## src/rtl/frac_prod_normalizer_pkg.sv

```systemverilog
// frac_prod_normalizer_pkg: shared constants, state encoding and width helper
package frac_prod_normalizer_pkg;
   localparam int FRAC_W_DEF = 7;
   localparam int PROD_W_DEF = 2 * FRAC_W_DEF;
   typedef enum logic {IDLE, NORM} state_t;
   function automatic int prod_w(input int frac_w);
      return 2 * frac_w;
   endfunction
endpackage

```

## src/rtl/frac_rne_round.sv

```systemverilog
// frac_rne_round: round a normalized product to FRAC_W bits, nearest-even, with overflow fixup
module frac_rne_round
   import frac_prod_normalizer_pkg::*;
#(
   parameter int FRAC_W = FRAC_W_DEF,
   parameter int CNT_W = 4
) (
   input  logic [2*FRAC_W-1:0] preg,
   input  logic [CNT_W-1:0]    cnt,
   output logic [FRAC_W-1:0]   mant,
   output logic [CNT_W-1:0]    shift_cnt,
   output logic                inexact
);
   logic [FRAC_W-1:0] m;
   logic g, s, inc, ovf;
   assign m   = preg[2*FRAC_W-1:FRAC_W];
   assign g   = preg[FRAC_W-1];
   assign s   = |preg[FRAC_W-2:0];
   assign inc = g & (s | m[0]);
   assign ovf = inc & (&m);
   // overflow renormalizes by one place when a shift can be undone, otherwise saturates
   always_comb begin
      mant      = ovf ? ((cnt != '0) ? {1'b1, {(FRAC_W-1){1'b0}}} : '1) : m + FRAC_W'(inc);
      shift_cnt = (ovf && cnt != '0) ? cnt - CNT_W'(1) : cnt;
      inexact   = g | s;
   end
endmodule

```

## src/rtl/frac_prod_normalizer.sv

```systemverilog
// frac_prod_normalizer: iterative left-normalize and RNE-round a fractional product
module frac_prod_normalizer
   import frac_prod_normalizer_pkg::*;
#(
   parameter int FRAC_W = FRAC_W_DEF,
   parameter int CNT_W = 4
) (
   input  logic                clk,
   input  logic                rst,
   input  logic                in_valid,
   input  logic [2*FRAC_W-1:0] product,
   output logic                busy,
   output logic                out_valid,
   output logic [FRAC_W-1:0]   mant,
   output logic [CNT_W-1:0]    shift_cnt,
   output logic                zero,
   output logic                inexact
);
   localparam int PW = prod_w(FRAC_W);
   state_t state, next_state;
   logic [PW-1:0] preg;
   logic [CNT_W-1:0] cnt, r_shift;
   logic [FRAC_W-1:0] r_mant;
   logic r_inexact, done;
   assign done = (preg == '0) || preg[PW-1];
   assign busy = (state == NORM);
   frac_rne_round #(.FRAC_W(FRAC_W), .CNT_W(CNT_W)) u_round (
      .preg      (preg),
      .cnt       (cnt),
      .mant      (r_mant),
      .shift_cnt (r_shift),
      .inexact   (r_inexact)
   );
   // state register
   always_ff @(posedge clk or posedge rst) begin
      if (rst) state <= IDLE;
      else     state <= next_state;
   end
   // accept in IDLE, leave NORM once the product is zero or normalized
   always_comb begin
      next_state = state;
      next_state = (state == IDLE) ? (in_valid ? NORM : IDLE) : (done ? IDLE : NORM);
   end
   // shift datapath and registered result outputs
   always_ff @(posedge clk or posedge rst) begin
      if (rst) begin
         preg      <= '0;
         cnt       <= '0;
         out_valid <= 1'b0;
         mant      <= '0;
         shift_cnt <= '0;
         zero      <= 1'b0;
         inexact   <= 1'b0;
      end else begin
         out_valid <= 1'b0;
         if (state == IDLE && in_valid) begin
            preg <= product;
            cnt  <= '0;
         end else if (state == NORM) begin
            if (preg == '0) begin
               zero      <= 1'b1;
               mant      <= '0;
               shift_cnt <= '0;
               inexact   <= 1'b0;
               out_valid <= 1'b1;
            end else if (!preg[PW-1]) begin
               preg <= preg << 1;
               cnt  <= cnt + CNT_W'(1);
            end else begin
               zero      <= 1'b0;
               mant      <= r_mant;
               shift_cnt <= r_shift;
               inexact   <= r_inexact;
               out_valid <= 1'b1;
            end
         end
      end
   end
endmodule

```

## config.mk

```make
export PLATFORM = ihp-sg13g2
export DESIGN_NAME = frac_prod_normalizer
export DESIGN_NICKNAME = d
export VERILOG_FILES = /design/src/rtl/frac_prod_normalizer_pkg.sv /design/src/rtl/frac_rne_round.sv /design/src/rtl/frac_prod_normalizer.sv
export SDC_FILE = /design/constraint.sdc
export NUM_CORES = 1
export LEC_CHECK = 0
export ABC_AREA = 1
export BUFFER_PORTS_ARGS = -buffer_cell sg13g2_buf_4
export CORE_MARGIN = 24
export CORE_UTILIZATION = 55
export CTS_BUF_LIST = sg13g2_buf_16
export CTS_CLUSTER_DIAMETER = 60
export DETAILED_ROUTE_END_ITERATION = 7
export GPL_ROUTABILITY_DRIVEN = 0
export HOLD_SLACK_MARGIN = 0.15
export PLACE_DENSITY = 0.88
export SLEW_MARGIN = 20
export SYNTH_ARGS = -nofsm -noshare
export SYNTH_HDL_FRONTEND = slang
export SYNTH_SLANG_ARGS = --single-unit
```

## constraint.sdc

```tcl
create_clock -name clk -period 1.5 [get_ports clk]
set_input_delay 0.15 -clock clk [delete_from_list [all_inputs] [get_ports clk]]
set_output_delay 0.15 -clock clk [all_outputs]
set_load 0.01 [all_outputs]
```

# ---- Word level (Yosys, flattened, before mapping)
# Cells that the tools add are included.
dict set report totals {
  regBits 33
  input_bits 17
}
dict set report op_classes {
  addsub 3
  n_eq_ne 2
  n_mux 26
  n_bitwise 6
  n_reduce_logical 12
}
# cell count
set ops {}
lappend ops {{2-to-1 mux 14 bit} 4}
lappend ops {{2-to-1 mux 4 bit} 7}
lappend ops {{2-to-1 mux 7 bit} 3}
lappend ops {{logical NOT 14 bit} 1}
lappend ops {{2-to-1 mux 1 bit} 11}
lappend ops {{adder 7 x 1 -> 7 bit} 1}
lappend ops {{AND reduction 7 bit} 1}
lappend ops {{2-to-1 mux 6 bit} 1}
lappend ops {{AND reduction 3 bit} 2}
lappend ops {{OR reduction 6 bit} 1}
lappend ops {{adder 4 x 1 -> 4 bit (second input constant)} 1}
lappend ops {{inequality test 2 x 1 -> 1 bit (second input constant)} 2}
lappend ops {{nonzero test 2 bit} 2}
lappend ops {{nonzero test 4 bit} 1}
lappend ops {{subtractor 4 x 1 -> 4 bit (second input constant)} 1}
lappend ops {{bitwise AND 1 bit} 2}
lappend ops {{logical AND 1 bit} 2}
lappend ops {{inverter 1 bit} 2}
lappend ops {{bitwise OR 1 bit} 2}
lappend ops {{AND reduction 2 bit} 1}
lappend ops {{logical OR 1 bit} 1}

# ---- Logic depth before layout (Yosys ltp)
# Gate-level depths: netlist (run 1).
dict set report depth {
  word_depth 8
  mapped_depth 9
}

# ---- By module
# From an unflattened synthesis (run 1), not the netlist that was laid out.
dict set report unflattened {
  cells_unflattened 246
  hier_area_um2 3423.7
}
# mod instances cells_per_inst area_each_um2 seq_area_each_um2
set by_module_without_submodules {}
lappend by_module_without_submodules {frac_prod_normalizer 1 203 3053.6 1616.6}
lappend by_module_without_submodules {frac_rne_round 1 43 370.1 0.0}

# ---- Worst setup path after synthesis (run 1)
# OpenSTA, ideal clock, no wires.
dict set report synth_timing {
  path_type {register to register}
  startpoint {register preg[6]}
  endpoint {register mant[0]}
  setup_time_ns 0.127
  arrival_time_ns 0.948
  required_ns 1.373
  setup_slack_ns 0.424
  path_stages_with_launch 9
  n_path_buf 0
  path_cell_list {dfrbpq_1 > nand2_2 > nor3_2 > nand3_1 > nor2_2 > inv_2 > nor3_2 > inv_2 > a22oi_1}
}
dict set report synth_via {
  elab_chain_cells 5
  word_cells_on_any_way 9
  classes_between {add/sub: 1; mux: 3; bitwise: 2; reduce/logical: 3}
}
# item line_no
set synth_lines {}
lappend synth_lines {{start: declaration} frac_prod_normalizer.sv:21} ;# logic [PW-1:0] preg;
lappend synth_lines {{start signal: assignment} frac_prod_normalizer.sv:57} ;# preg <= product;
lappend synth_lines {{start signal: assignment} frac_prod_normalizer.sv:67} ;# preg <= preg << 1;
lappend synth_lines {{bitwise AND 1 bit} frac_rne_round.sv:19} ;# assign inc = g & (s | m[0]);
lappend synth_lines {{adder 7 x 1 -> 7 bit / bitwise AND 1 bit (equally long branches)} {frac_rne_round.sv:23, frac_rne_round.sv:20}}
lappend synth_lines {{2-to-1 mux 7 bit} frac_rne_round.sv:23} ;# mant = ovf ? ((cnt != '0) ? {1'b1, {(FRAC_W-1){1'b0}}} : '1) : m + FRAC_W'(inc);
lappend synth_lines {{2-to-1 mux 7 bit} frac_prod_normalizer.sv:66} ;# end else if (!preg[PW-1]) begin
lappend synth_lines {{2-to-1 mux 7 bit} frac_prod_normalizer.sv:60} ;# if (preg == '0) begin
lappend synth_lines {{end signal: assignment} frac_prod_normalizer.sv:71} ;# mant <= r_mant;
lappend synth_lines {{end: declaration} frac_prod_normalizer.sv:14} ;# output logic [FRAC_W-1:0] mant,
# Parallel ways exist; a longest one is shown, timed or not. The select of a mux whose other input is x is not followed.
# A chain may end at the register's enable or synchronous reset.

# ---- Worst setup path in the final report (run 1)
dict set report layout_timing {
  startpoint {register preg[10]}
  endpoint {register preg[4]}
}
dict set report layout_via {
  elab_chain_cells 3
}
# item line_no
set layout_lines {}
lappend layout_lines {{logical NOT 14 bit} frac_prod_normalizer.sv:60}
lappend layout_lines {{inequality test 2 x 1 -> 1 bit (no line)} n/a}
lappend layout_lines {{AND reduction 3 bit (no line)} n/a}
# Every way passes these cells.

==> flow_metrics.py, run 1 <==
metrics = {
    "outcome": {
        "status": "completed",
    },
    "critical_path": {
        "required_ps": 1530,
        "worstPathMaxFanout": 7,
        "crit_path_top_delay_cell": "o21ai_1",
        "critical_path_arrival_ps": 1390,
        "critPathMaxStageDelay_ps": 290,
        "crit_path_end_kind": "register",
        "crit_chain": "inv_1 -> nand3_1 -> nor2_2 -> nand2_2 -> nand2_1 -> o21ai_1 -> buf_1 -> nor2_1 -> a21oi_1",
        "worstSetupPathType": "register to register",
        "critPathLaunchType": "register",
    },
    "final_layout": {
        "design_area_um2": 4000,
        "fillers": 203,
        "syn_to_final_growth_pct": 32.2,
        "n_antenna_cell": 0,
        "nets": 268,
        "post-route-util": 0.794,
        "final_layout_size_suffix_gt1_frac": 0.203,
    },
    "floorplanning": {
        "io_pins": 32,
        "rows": 18,
        "tapCellCount": 0,
        "dieArea_um2": 14900,
        "start_util": 0.601,
        "core-area_um2": 5030,
        "die_height_um": 122,
        "die_w_um": 122,
    },
    "route": {
        "drcViolationCount": 0,
        "drt-total-wl_um": 5560,
        "drtIter0Drc": 86,
        "vias": 1506,
        "firstDrtPassIters": 4,
        "ant_nets": 0,
        "avgRoutedWirePerCell_um": 21.7,
        "via_per_inst": 5.88,
    },
    "sta": {
        "maxSlewViolCount": 0,
        "fmax_mhz": 736,
        "timing.hold.ws_ps": 160,
        "timing.final.crit_period_ps": 1360,
        "fin_setup_tns_ps": 0,
        "drv_fanout": 0,
        "clock_skew_ps": 1.32,
        "max_slew_margin": 0.881,
        "finalSetupViolCount": 0,
        "worst_pin_slew_ps": 298,
        "rsz0062_at_grt": "false",
        "post-route-period-util": 0.905,
        "hold_violations": 0,
    },
    "synth": {
        "postSynthCellCount": 199,
        "yosys.area.top_type": "dfrbpq_1",
        "synth_most_common_cell": "dfrbpq_1",
        "syn_area_um2": 3020,
        "yosys_warnings": 1,
        "synthTopCellsByArea": "dfrbpq_1 53%, a22oi_1 6.8%, a21oi_1 6.3%, nor2_1 6.2%, nand2_1 5.8%",
        "syn_avg_cell_area_um2": 15.2,
        "yosys.area.top_type_share": 0.535,
        "synth_common_cells": "33 x dfrbpq_1, 31 x inv_1, 26 x nor2_1",
        "synthesis.nets": 216,
        "ys_ff_latch": 33,
        "synth_cell_types": 20,
        "yosysSeqAreaShare": 0.535,
        "yosys_most_used_dff": "dfrbpq_1",
    },
    "pwr": {
        "internal-power_mw": 2.97,
        "sequentialPowerShare": 0.465,
        "peakVddDrop_mv": 12.0,
        "p_switching_mw": 1.01,
        "p_clk_frac": 0.300,
        "swShare": 0.254,
        "power_density_nw_per_um2": 997,
        "p_leak_nw": 99.0,
        "comb_power_share": 0.234,
    },
    "global_route": {
        "grt_usage": 0.0553,
        "antenna_found_initial": 0,
        "grt.overflow.total": 0,
        "grt_max_degree": 9,
        "grt_pass1_wl_um": 8910,
        "grt_pass1_vias": 1508,
    },
    "clock_tree": {
        "cts_buffer_depth": 2,
        "clk_latency_ps": 160,
        "cts_max_level": 3,
        "path_clk_slew_ps": 20,
        "cts.sinks": 33,
        "cts_tree": "built",
        "root_buffer": "buf_16",
        "postCtsHoldBufs": 0,
        "cts_buffers": 9,
    },
    "placed_design": {
        "place_area_um2": 3540,
        "io_buffers": 31,
        "dp_hpwl_um": 4100,
    },
    "hold_path": {
        "hold_path_class": "input port to register",
    },
    "flow_run": {
        "cap_viol_max_count": 0,
    },
}
[state kept, by name, indices dropped and copies added (netlist names)]
name	flops
preg	14
mant	7
cnt	4
shift_cnt	4
busy	1
inexact	1
out_valid	1
zero	1
[layout make-up]
type / count / area (um2) / area share
Sequential cell: 33 / 1620 / 0.405
Multi-Input combinational cell: 126 / 1160 / 0.290
Timing Repair Buffer: 48 / 591 / 0.148
Clock buffer: 9 / 408 / 0.102
Inverter: 33 / 183 / 0.0459
Clock inverter: 7 / 38.1 / 0.00954
[per-layer routing]
metal	global-route usage	share of wire	routed length, um
Metal5	0	0	0
Metal4	0	0.040	220
Metal3	0.0917	0.47	2600
Metal2	0.134	0.49	2730
[repair_timing]
item	CTS	global route
setup endpoints to repair	0	14
endpoints found under the hold margin	0	0
setup buffers	0	1
resized for setup	0	2
[through the flow]
step                      instances  total power [mW]  setup slack (ps)
after floorplan                 199              2.39               424
after global placement          239              2.74               251
after detailed placement        239              2.77               185
after CTS                       255              4.00               108
after global routing            256              4.20              13.5
final                           256              3.98               142
[final timing paths]
| check | endpoint | slack, ps | depth (start not counted) | startpoint |
|---|---|---|---|---|
| setup / recovery | preg[4]$_DFFE_PP0P_ | 140 | 9 | preg[10]$_DFFE_PP0P_ |
| hold / removal | preg[0]$_DFFE_PP0P_ | 160 | 3 | product[0] |
| setup reg to reg | preg[4]$_DFFE_PP0P_ | 140 | 9 | preg[10]$_DFFE_PP0P_ |
| hold reg to reg | shift_cnt[0]$_DFFE_PP0P_ | 290 | 2 | shift_cnt[0]$_DFFE_PP0P_ |
| max in group asynchronous | preg[11]$_DFFE_PP0P_ | 880 | 3 | rst |
| min in group asynchronous | cnt[2]$_DFFE_PP0P_ | 330 | 2 | rst |
[critical path: cells and delay by family, from the launching register on]
family,cells,cell delay [ps]
and+or+nand+nor,5,350
DFF,1,230
buffers and inverters,2,300
AOI/OAI and AO/OA,2,370
[power by group through the flow]
stage               registers, mW  logic [mW]  clock network [mW]
finish                       1.85       0.933                1.20
global route                 1.90        1.05                1.25
CTS                          1.86       0.932                1.21
detailed placement           1.86       0.911                   0
global placement             1.85       0.890                   0
floorplan                    1.84       0.554                   0
[cell usage in the layout, fill, tap and decap left out]
cell type  synthesis  layout
buf_8              0       1
nor2_1            26      25
buf_1              3      15
buf_16             0       9
buf_4              2      31
xnor2_1            4       4
nand3_1            9       9
nor3_2             4       4
a21o_1             3       3
inv_1             31      38
a21oi_1           21      21
nor2_2             1       2
a22oi_1           19      19
nor2b_1            1       1
nor3_1             1       1
o21ai_1           10      10
nand2_2            2       2
buf_2              2       1
nand2b_1           1       1
inv_2              2       2
nand2_1           24      24
dfrbpq_1          33      33
[cells by family after synthesis]
group                  count (synthesis)  share of synthesized area
AO/OA/AOI/OAI                         53                      0.174
XOR/XNOR                               4                     0.0192
buffers and inverters                 40                     0.0835
flip-flops                            33                      0.535
AND/OR/NAND/NOR                       69                      0.189
No activity file was read; power rests on OpenSTA's default activity.
==> inputs of run 2 (changes only) <==
Settings changed: HOLD_SLACK_MARGIN 0.15 to 0.05, RECOVER_POWER set to 25.
==> flow_metrics.py, run 2 (synthesized netlist as in run 1, its figures left out) <==
metrics = {
    "sta": {
        "fmax_mhz": 734,
        "worst_slack_ps": 137,
        "worst_pin_slew_ps": 297,
        "rsz0062_at_grt": "false",
        "drv_fanout": 0,
        "hold_violations": 0,
        "timing.hold.ws_ps": 159,
        "timing.final.crit_period_ps": 1360,
        "finalSetupViolCount": 0,
        "maxSlewViolCount": 0,
        "max_slew_margin": 0.882,
        "clock_skew_ps": 1.36,
        "fin_setup_tns_ps": 0,
        "post-route-period-util": 0.908,
    },
    "placed_design": {
        "dp_hpwl_um": 4100,
        "place_area_um2": 3540,
        "dp.cells": 239,
        "io_buffers": 31,
        "post-place-ws_ps": 185,
    },
    "global_route": {
        "grt_usage": 0.0553,
        "antenna_found_initial": 0,
        "grt_pass1_wl_um": 8910,
        "grt.overflow.total": 0,
        "grt_pass1_vias": 1508,
        "grt_max_degree": 9,
    },
    "route": {
        "firstDrtPassIters": 4,
        "wl_metal4_um": 133,
        "drt-total-wl_um": 5600,
        "avgRoutedWirePerCell_um": 21.9,
        "wl_metal3_um": 2590,
        "ant_nets": 0,
        "drcViolationCount": 0,
        "vias": 1496,
        "drtIter0Drc": 102,
        "via_per_inst": 5.84,
        "wl_metal2_um": 2880,
    },
    "floorplanning": {
        "start_util": 0.601,
        "rows": 18,
        "die_w_um": 122,
        "io_pins": 32,
        "dieArea_um2": 14900,
        "tapCellCount": 0,
        "die_height_um": 122,
        "core-area_um2": 5030,
    },
    "final_layout": {
        "mostFrequentLayoutCell": "inv_1",
        "top_regs": "preg: 14 flops, mant: 7 flops",
        "n_antenna_cell": 0,
        "finalNonFillerCells": 256,
        "syn_to_final_growth_pct": 30.7,
        "mostFrequentLayoutCells": "38 x inv_1, 33 x dfrbpq_1, 25 x nor2_1",
        "fillers": 205,
        "design_area_um2": 3950,
        "nets": 268,
        "regMostFlops": "preg",
        "largest_register_ffs": 14,
        "final_layout_size_suffix_gt1_frac": 0.156,
    },
    "critical_path": {
        "critical_path_arrival_ps": 1390,
        "worstPathMaxFanout": 7,
        "worstSetupPathType": "register to register",
        "critPathLaunchType": "register",
        "r2r_start": "preg[6]$_DFFE_PP0P_",
        "startpoint": "preg[6]$_DFFE_PP0P_",
        "crit_path_end_kind": "register",
        "required_ps": 1530,
    },
    "outcome": {
        "status": "completed",
    },
    "pwr": {
        "p_leak_nw": 99.8,
        "comb_power_share": 0.227,
        "p_switching_mw": 1.01,
        "sequentialPowerShare": 0.469,
        "swShare": 0.256,
        "internal-power_mw": 2.93,
        "p_clk_frac": 0.304,
        "peakVddDrop_mv": 12.0,
        "power_density_nw_per_um2": 998,
    },
    "flow_run": {
        "cap_viol_max_count": 0,
    },
    "hold_path": {
        "holdCritStartpoint": "product[0]",
        "hold_path_class": "input port to register",
    },
    "clock_tree": {
        "cts.sinks": 33,
        "cts_buffers": 9,
        "postCtsHoldBufs": 0,
        "root_buffer": "buf_16",
        "cts_max_level": 3,
        "path_clk_slew_ps": 20,
        "clk_latency_ps": 160,
        "cts_buffer_depth": 2,
        "cts_tree": "built",
    },
}
-- run 2: cell types whose count changed in the layout (fill, tap and decap cells not counted), sizes merged --
cell,delta
buf,-6
dlygate4sd2,+6
-- run 2: through the flow --
| stage | util | total power [mW] |
|---|---|---|
| after floorplan | - | 2.39 |
| after global placement | 0.703 | 2.74 |
| after detailed placement | 0.703 | 2.77 |
| after CTS | 0.792 | 4.00 |
| after global routing | 0.786 | 4.16 |
| final | 0.786 | 3.94 |
-- run 2: layout make-up --
cell class | instances | area (um2) | area share
Sequential cell | 33 | 1620 | 0.409
Clock buffer | 9 | 408 | 0.103
Timing Repair Buffer | 48 | 548 | 0.139
Clock inverter | 7 | 38.1 | 0.00964
Inverter | 33 | 183 | 0.0464
Multi-Input combinational cell | 126 | 1160 | 0.293
-- run 2: layer usage --
metal,up-vias,GRT usage,part of all wire
Metal5,-,0,0.00018
Metal4,2,0,0.024
Metal3,34,0.0917,0.46
Metal2,667,0.134,0.51
Metal1,793,-,-
-- run 2: worst paths after layout --
kind / slack [ps] / endpoint / cells past startpoint
max: 140 / preg[4]$_DFFE_PP0P_ / 9
min: 160 / preg[0]$_DFFE_PP0P_ / 3
max reg2reg: 140 / preg[4]$_DFFE_PP0P_ / 9
min reg2reg: 290 / mant[5]$_DFFE_PP0P_ / 2
max in group asynchronous: 740 / preg[11]$_DFFE_PP0P_ / 3
min in group asynchronous: 470 / cnt[2]$_DFFE_PP0P_ / 2
-- run 2: power groups by stage --
stage	combinational, mW	sequential (mW)	clock [mW]
finish	0.895	1.85	1.20
floorplan	0.554	1.84	0
global route	1.01	1.89	1.25
CTS	0.932	1.86	1.21
global placement	0.890	1.85	0
detailed placement	0.911	1.86	0
-- run 2: worst max-delay path, stage by stage, from the launching register on --
cell and delay, ps:
dfrbpq_1 220, nor2_1 100, nand3_1 120, nor2_2 110, nand2_2 90, nand2_1 90, o21ai_1 190, buf_1 170
nor2_1 90, a21oi_1 50
-- run 2: timing repair --
item | in CTS | in global routing
resized for setup | 0 | 2
setup buffers | 0 | 1
endpoints found under the setup margin | 0 | 14
==> inputs of run 3 (changes only) <==
Settings changed: RECOVER_POWER 25 to 100.
==> flow_metrics.py, run 3 (synthesized netlist as in run 1, its figures left out) <==
metrics = {
    "floorplanning": {
        "rows": 18,
        "die_height_um": 122,
        "dieArea_um2": 14900,
        "tapCellCount": 0,
        "core-area_um2": 5030,
        "die_w_um": 122,
        "io_pins": 32,
        "start_util": 0.601,
    },
    "critical_path": {
        "crit_path_top_delay_cell": "o21ai_1",
        "required_ps": 1530,
        "worstSetupPathType": "register to register",
        "critPathMaxStageDelay_ps": 290,
        "reg2reg_slack_ps": 140,
        "critPathLaunchType": "register",
        "critPathTopFamily": "compound AO/OA/AOI/OAI gates",
        "worstPathMaxFanout": 7,
        "critical_path_arrival_ps": 1390,
        "crit_path_end_kind": "register",
        "crit_chain": "inv_1 -> nand3_1 -> nor2_2 -> nand2_2 -> nand2_1 -> o21ai_1 -> buf_1 -> nor2_1 -> a21oi_1",
        "path_buf_inv": 2,
    },
    "route": {
        "ant_nets": 0,
        "avgRoutedWirePerCell_um": 21.7,
        "drtIter0Drc": 98,
        "wl_metal4_um": 209,
        "dr.max_layer_used": "Metal4",
        "wl_metal2_um": 2760,
        "via_per_inst": 5.86,
        "firstDrtPassIters": 4,
        "drcViolationCount": 0,
        "wl_metal3_um": 2590,
        "drt-total-wl_um": 5570,
        "vias": 1500,
    },
    "clock_tree": {
        "postCtsHoldBufs": 0,
        "path_clk_slew_ps": 20,
        "clk_latency_ps": 160,
        "root_buffer": "buf_16",
        "cts_buffers": 9,
        "cts_tree": "built",
        "cts_buffer_depth": 2,
        "cts_max_level": 3,
        "cts.sinks": 33,
    },
    "hold_path": {
        "hold_path_class": "input port to register",
    },
    "sta": {
        "rsz0062_at_grt": "false",
        "maxSlewViolCount": 0,
        "finalSetupViolCount": 0,
        "fmax_mhz": 734,
        "timing.final.crit_period_ps": 1360,
        "post-route-period-util": 0.908,
        "worst_pin_slew_ps": 302,
        "max_slew_margin": 0.879,
        "drv_fanout": 0,
        "clock_skew_ps": 1.72,
        "fin_setup_tns_ps": 0,
        "hold_violations": 0,
    },
    "final_layout": {
        "fillers": 208,
        "top_regs": "preg: 14 flops, mant: 7 flops",
        "regMostFlops": "preg",
        "largest_register_ffs": 14,
        "mostFrequentLayoutCells": "38 x inv_1, 33 x dfrbpq_1, 25 x nor2_1, 25 x buf_1, 24 x nand2_1",
        "post-route-util": 0.778,
        "mostFrequentLayoutCell": "inv_1",
        "syn_to_final_growth_pct": 29.5,
        "n_antenna_cell": 0,
        "nets": 268,
        "final_layout_size_suffix_gt1_frac": 0.137,
        "regArea_um2": 1620,
        "finalNonFillerCells": 256,
        "multiInputGateArea_um2": 1150,
    },
    "global_route": {
        "grt_max_degree": 9,
        "grt.overflow.total": 0,
        "antenna_found_initial": 0,
        "grt_usage": 0.0553,
        "grt_pass1_vias": 1508,
        "grt_pass1_wl_um": 8910,
    },
    "pwr": {
        "peakVddDrop_mv": 11.5,
        "power_density_nw_per_um2": 999,
        "p_leak_nw": 101,
        "fin_total_pwr_mw": 3.91,
    },
    "placed_design": {
        "dp_hpwl_um": 4100,
        "dp.cells": 239,
        "io_buffers": 31,
    },
    "flow_run": {
        "cap_viol_max_count": 0,
    },
    "outcome": {
        "status": "completed",
    },
}
==> run 3: changes by cell type in the layout (fill, tap and decap cells not counted) <==
cell	change
buf_1	+4
buf_4	-4
nor3_1	+1
nor3_2	-1
==> run 3: per-stage QoR <==
stage               instance area [um2]  worst slack, ps  hold WS [ps]
floorplan                          3020              424           249
global placement                   3540              251           284
detailed placement                 3540              185           286
CTS                                3980              108           157
global route                       3920             13.8           169
finish                             3920              138           161
==> run 3: final timing paths <==
check	start	end	cells past startpoint
worst max-delay path	preg[10]$_DFFE_PP0P_	preg[4]$_DFFE_PP0P_	9
worst min-delay path	product[0]	preg[0]$_DFFE_PP0P_	3
worst max register to register	preg[10]$_DFFE_PP0P_	preg[4]$_DFFE_PP0P_	9
worst min register to register	mant[5]$_DFFE_PP0P_	mant[5]$_DFFE_PP0P_	2
max in group asynchronous	rst	mant[1]$_DFFE_PP0P_	3
min in group asynchronous	rst	cnt[2]$_DFFE_PP0P_	2
==> run 3: timing repair <==
item | CTS | global route
gates resized for setup | 0 | 2
setup buffers | 0 | 1
endpoints found under the setup margin | 0 | 14
==> run 3: where the power goes <==
| part | internal (mW) | switching [mW] | total, mW |
|---|---|---|---|
| clock | 0.883 | 0.313 | 1.20 |
| combinational | 0.363 | 0.508 | 0.871 |
| sequential | 1.67 | 0.177 | 1.84 |
==> run 3: routing by layer <==
layer | vias up | track usage
Metal1 | 792 | -
Metal2 | 666 | 0.134
Metal3 | 42 | 0.0917
Metal4 | 0 | 0
Metal5 | - | 0
==> run 3: tightest hold or removal path, delay by kind of cell <==
kind            cells  cell delay [ps]
compound gates      1               40
simple gates        1               40
buf+inv             1               60
==> run 3: area by class of cell <==
cell class | count | area share
inverters | 33 | 0.0468
clock inverters | 7 | 0.00973
repair buffers | 48 | 0.133
flip-flops and latches | 33 | 0.413
clock buffers | 9 | 0.104
multi-input cells | 126 | 0.294
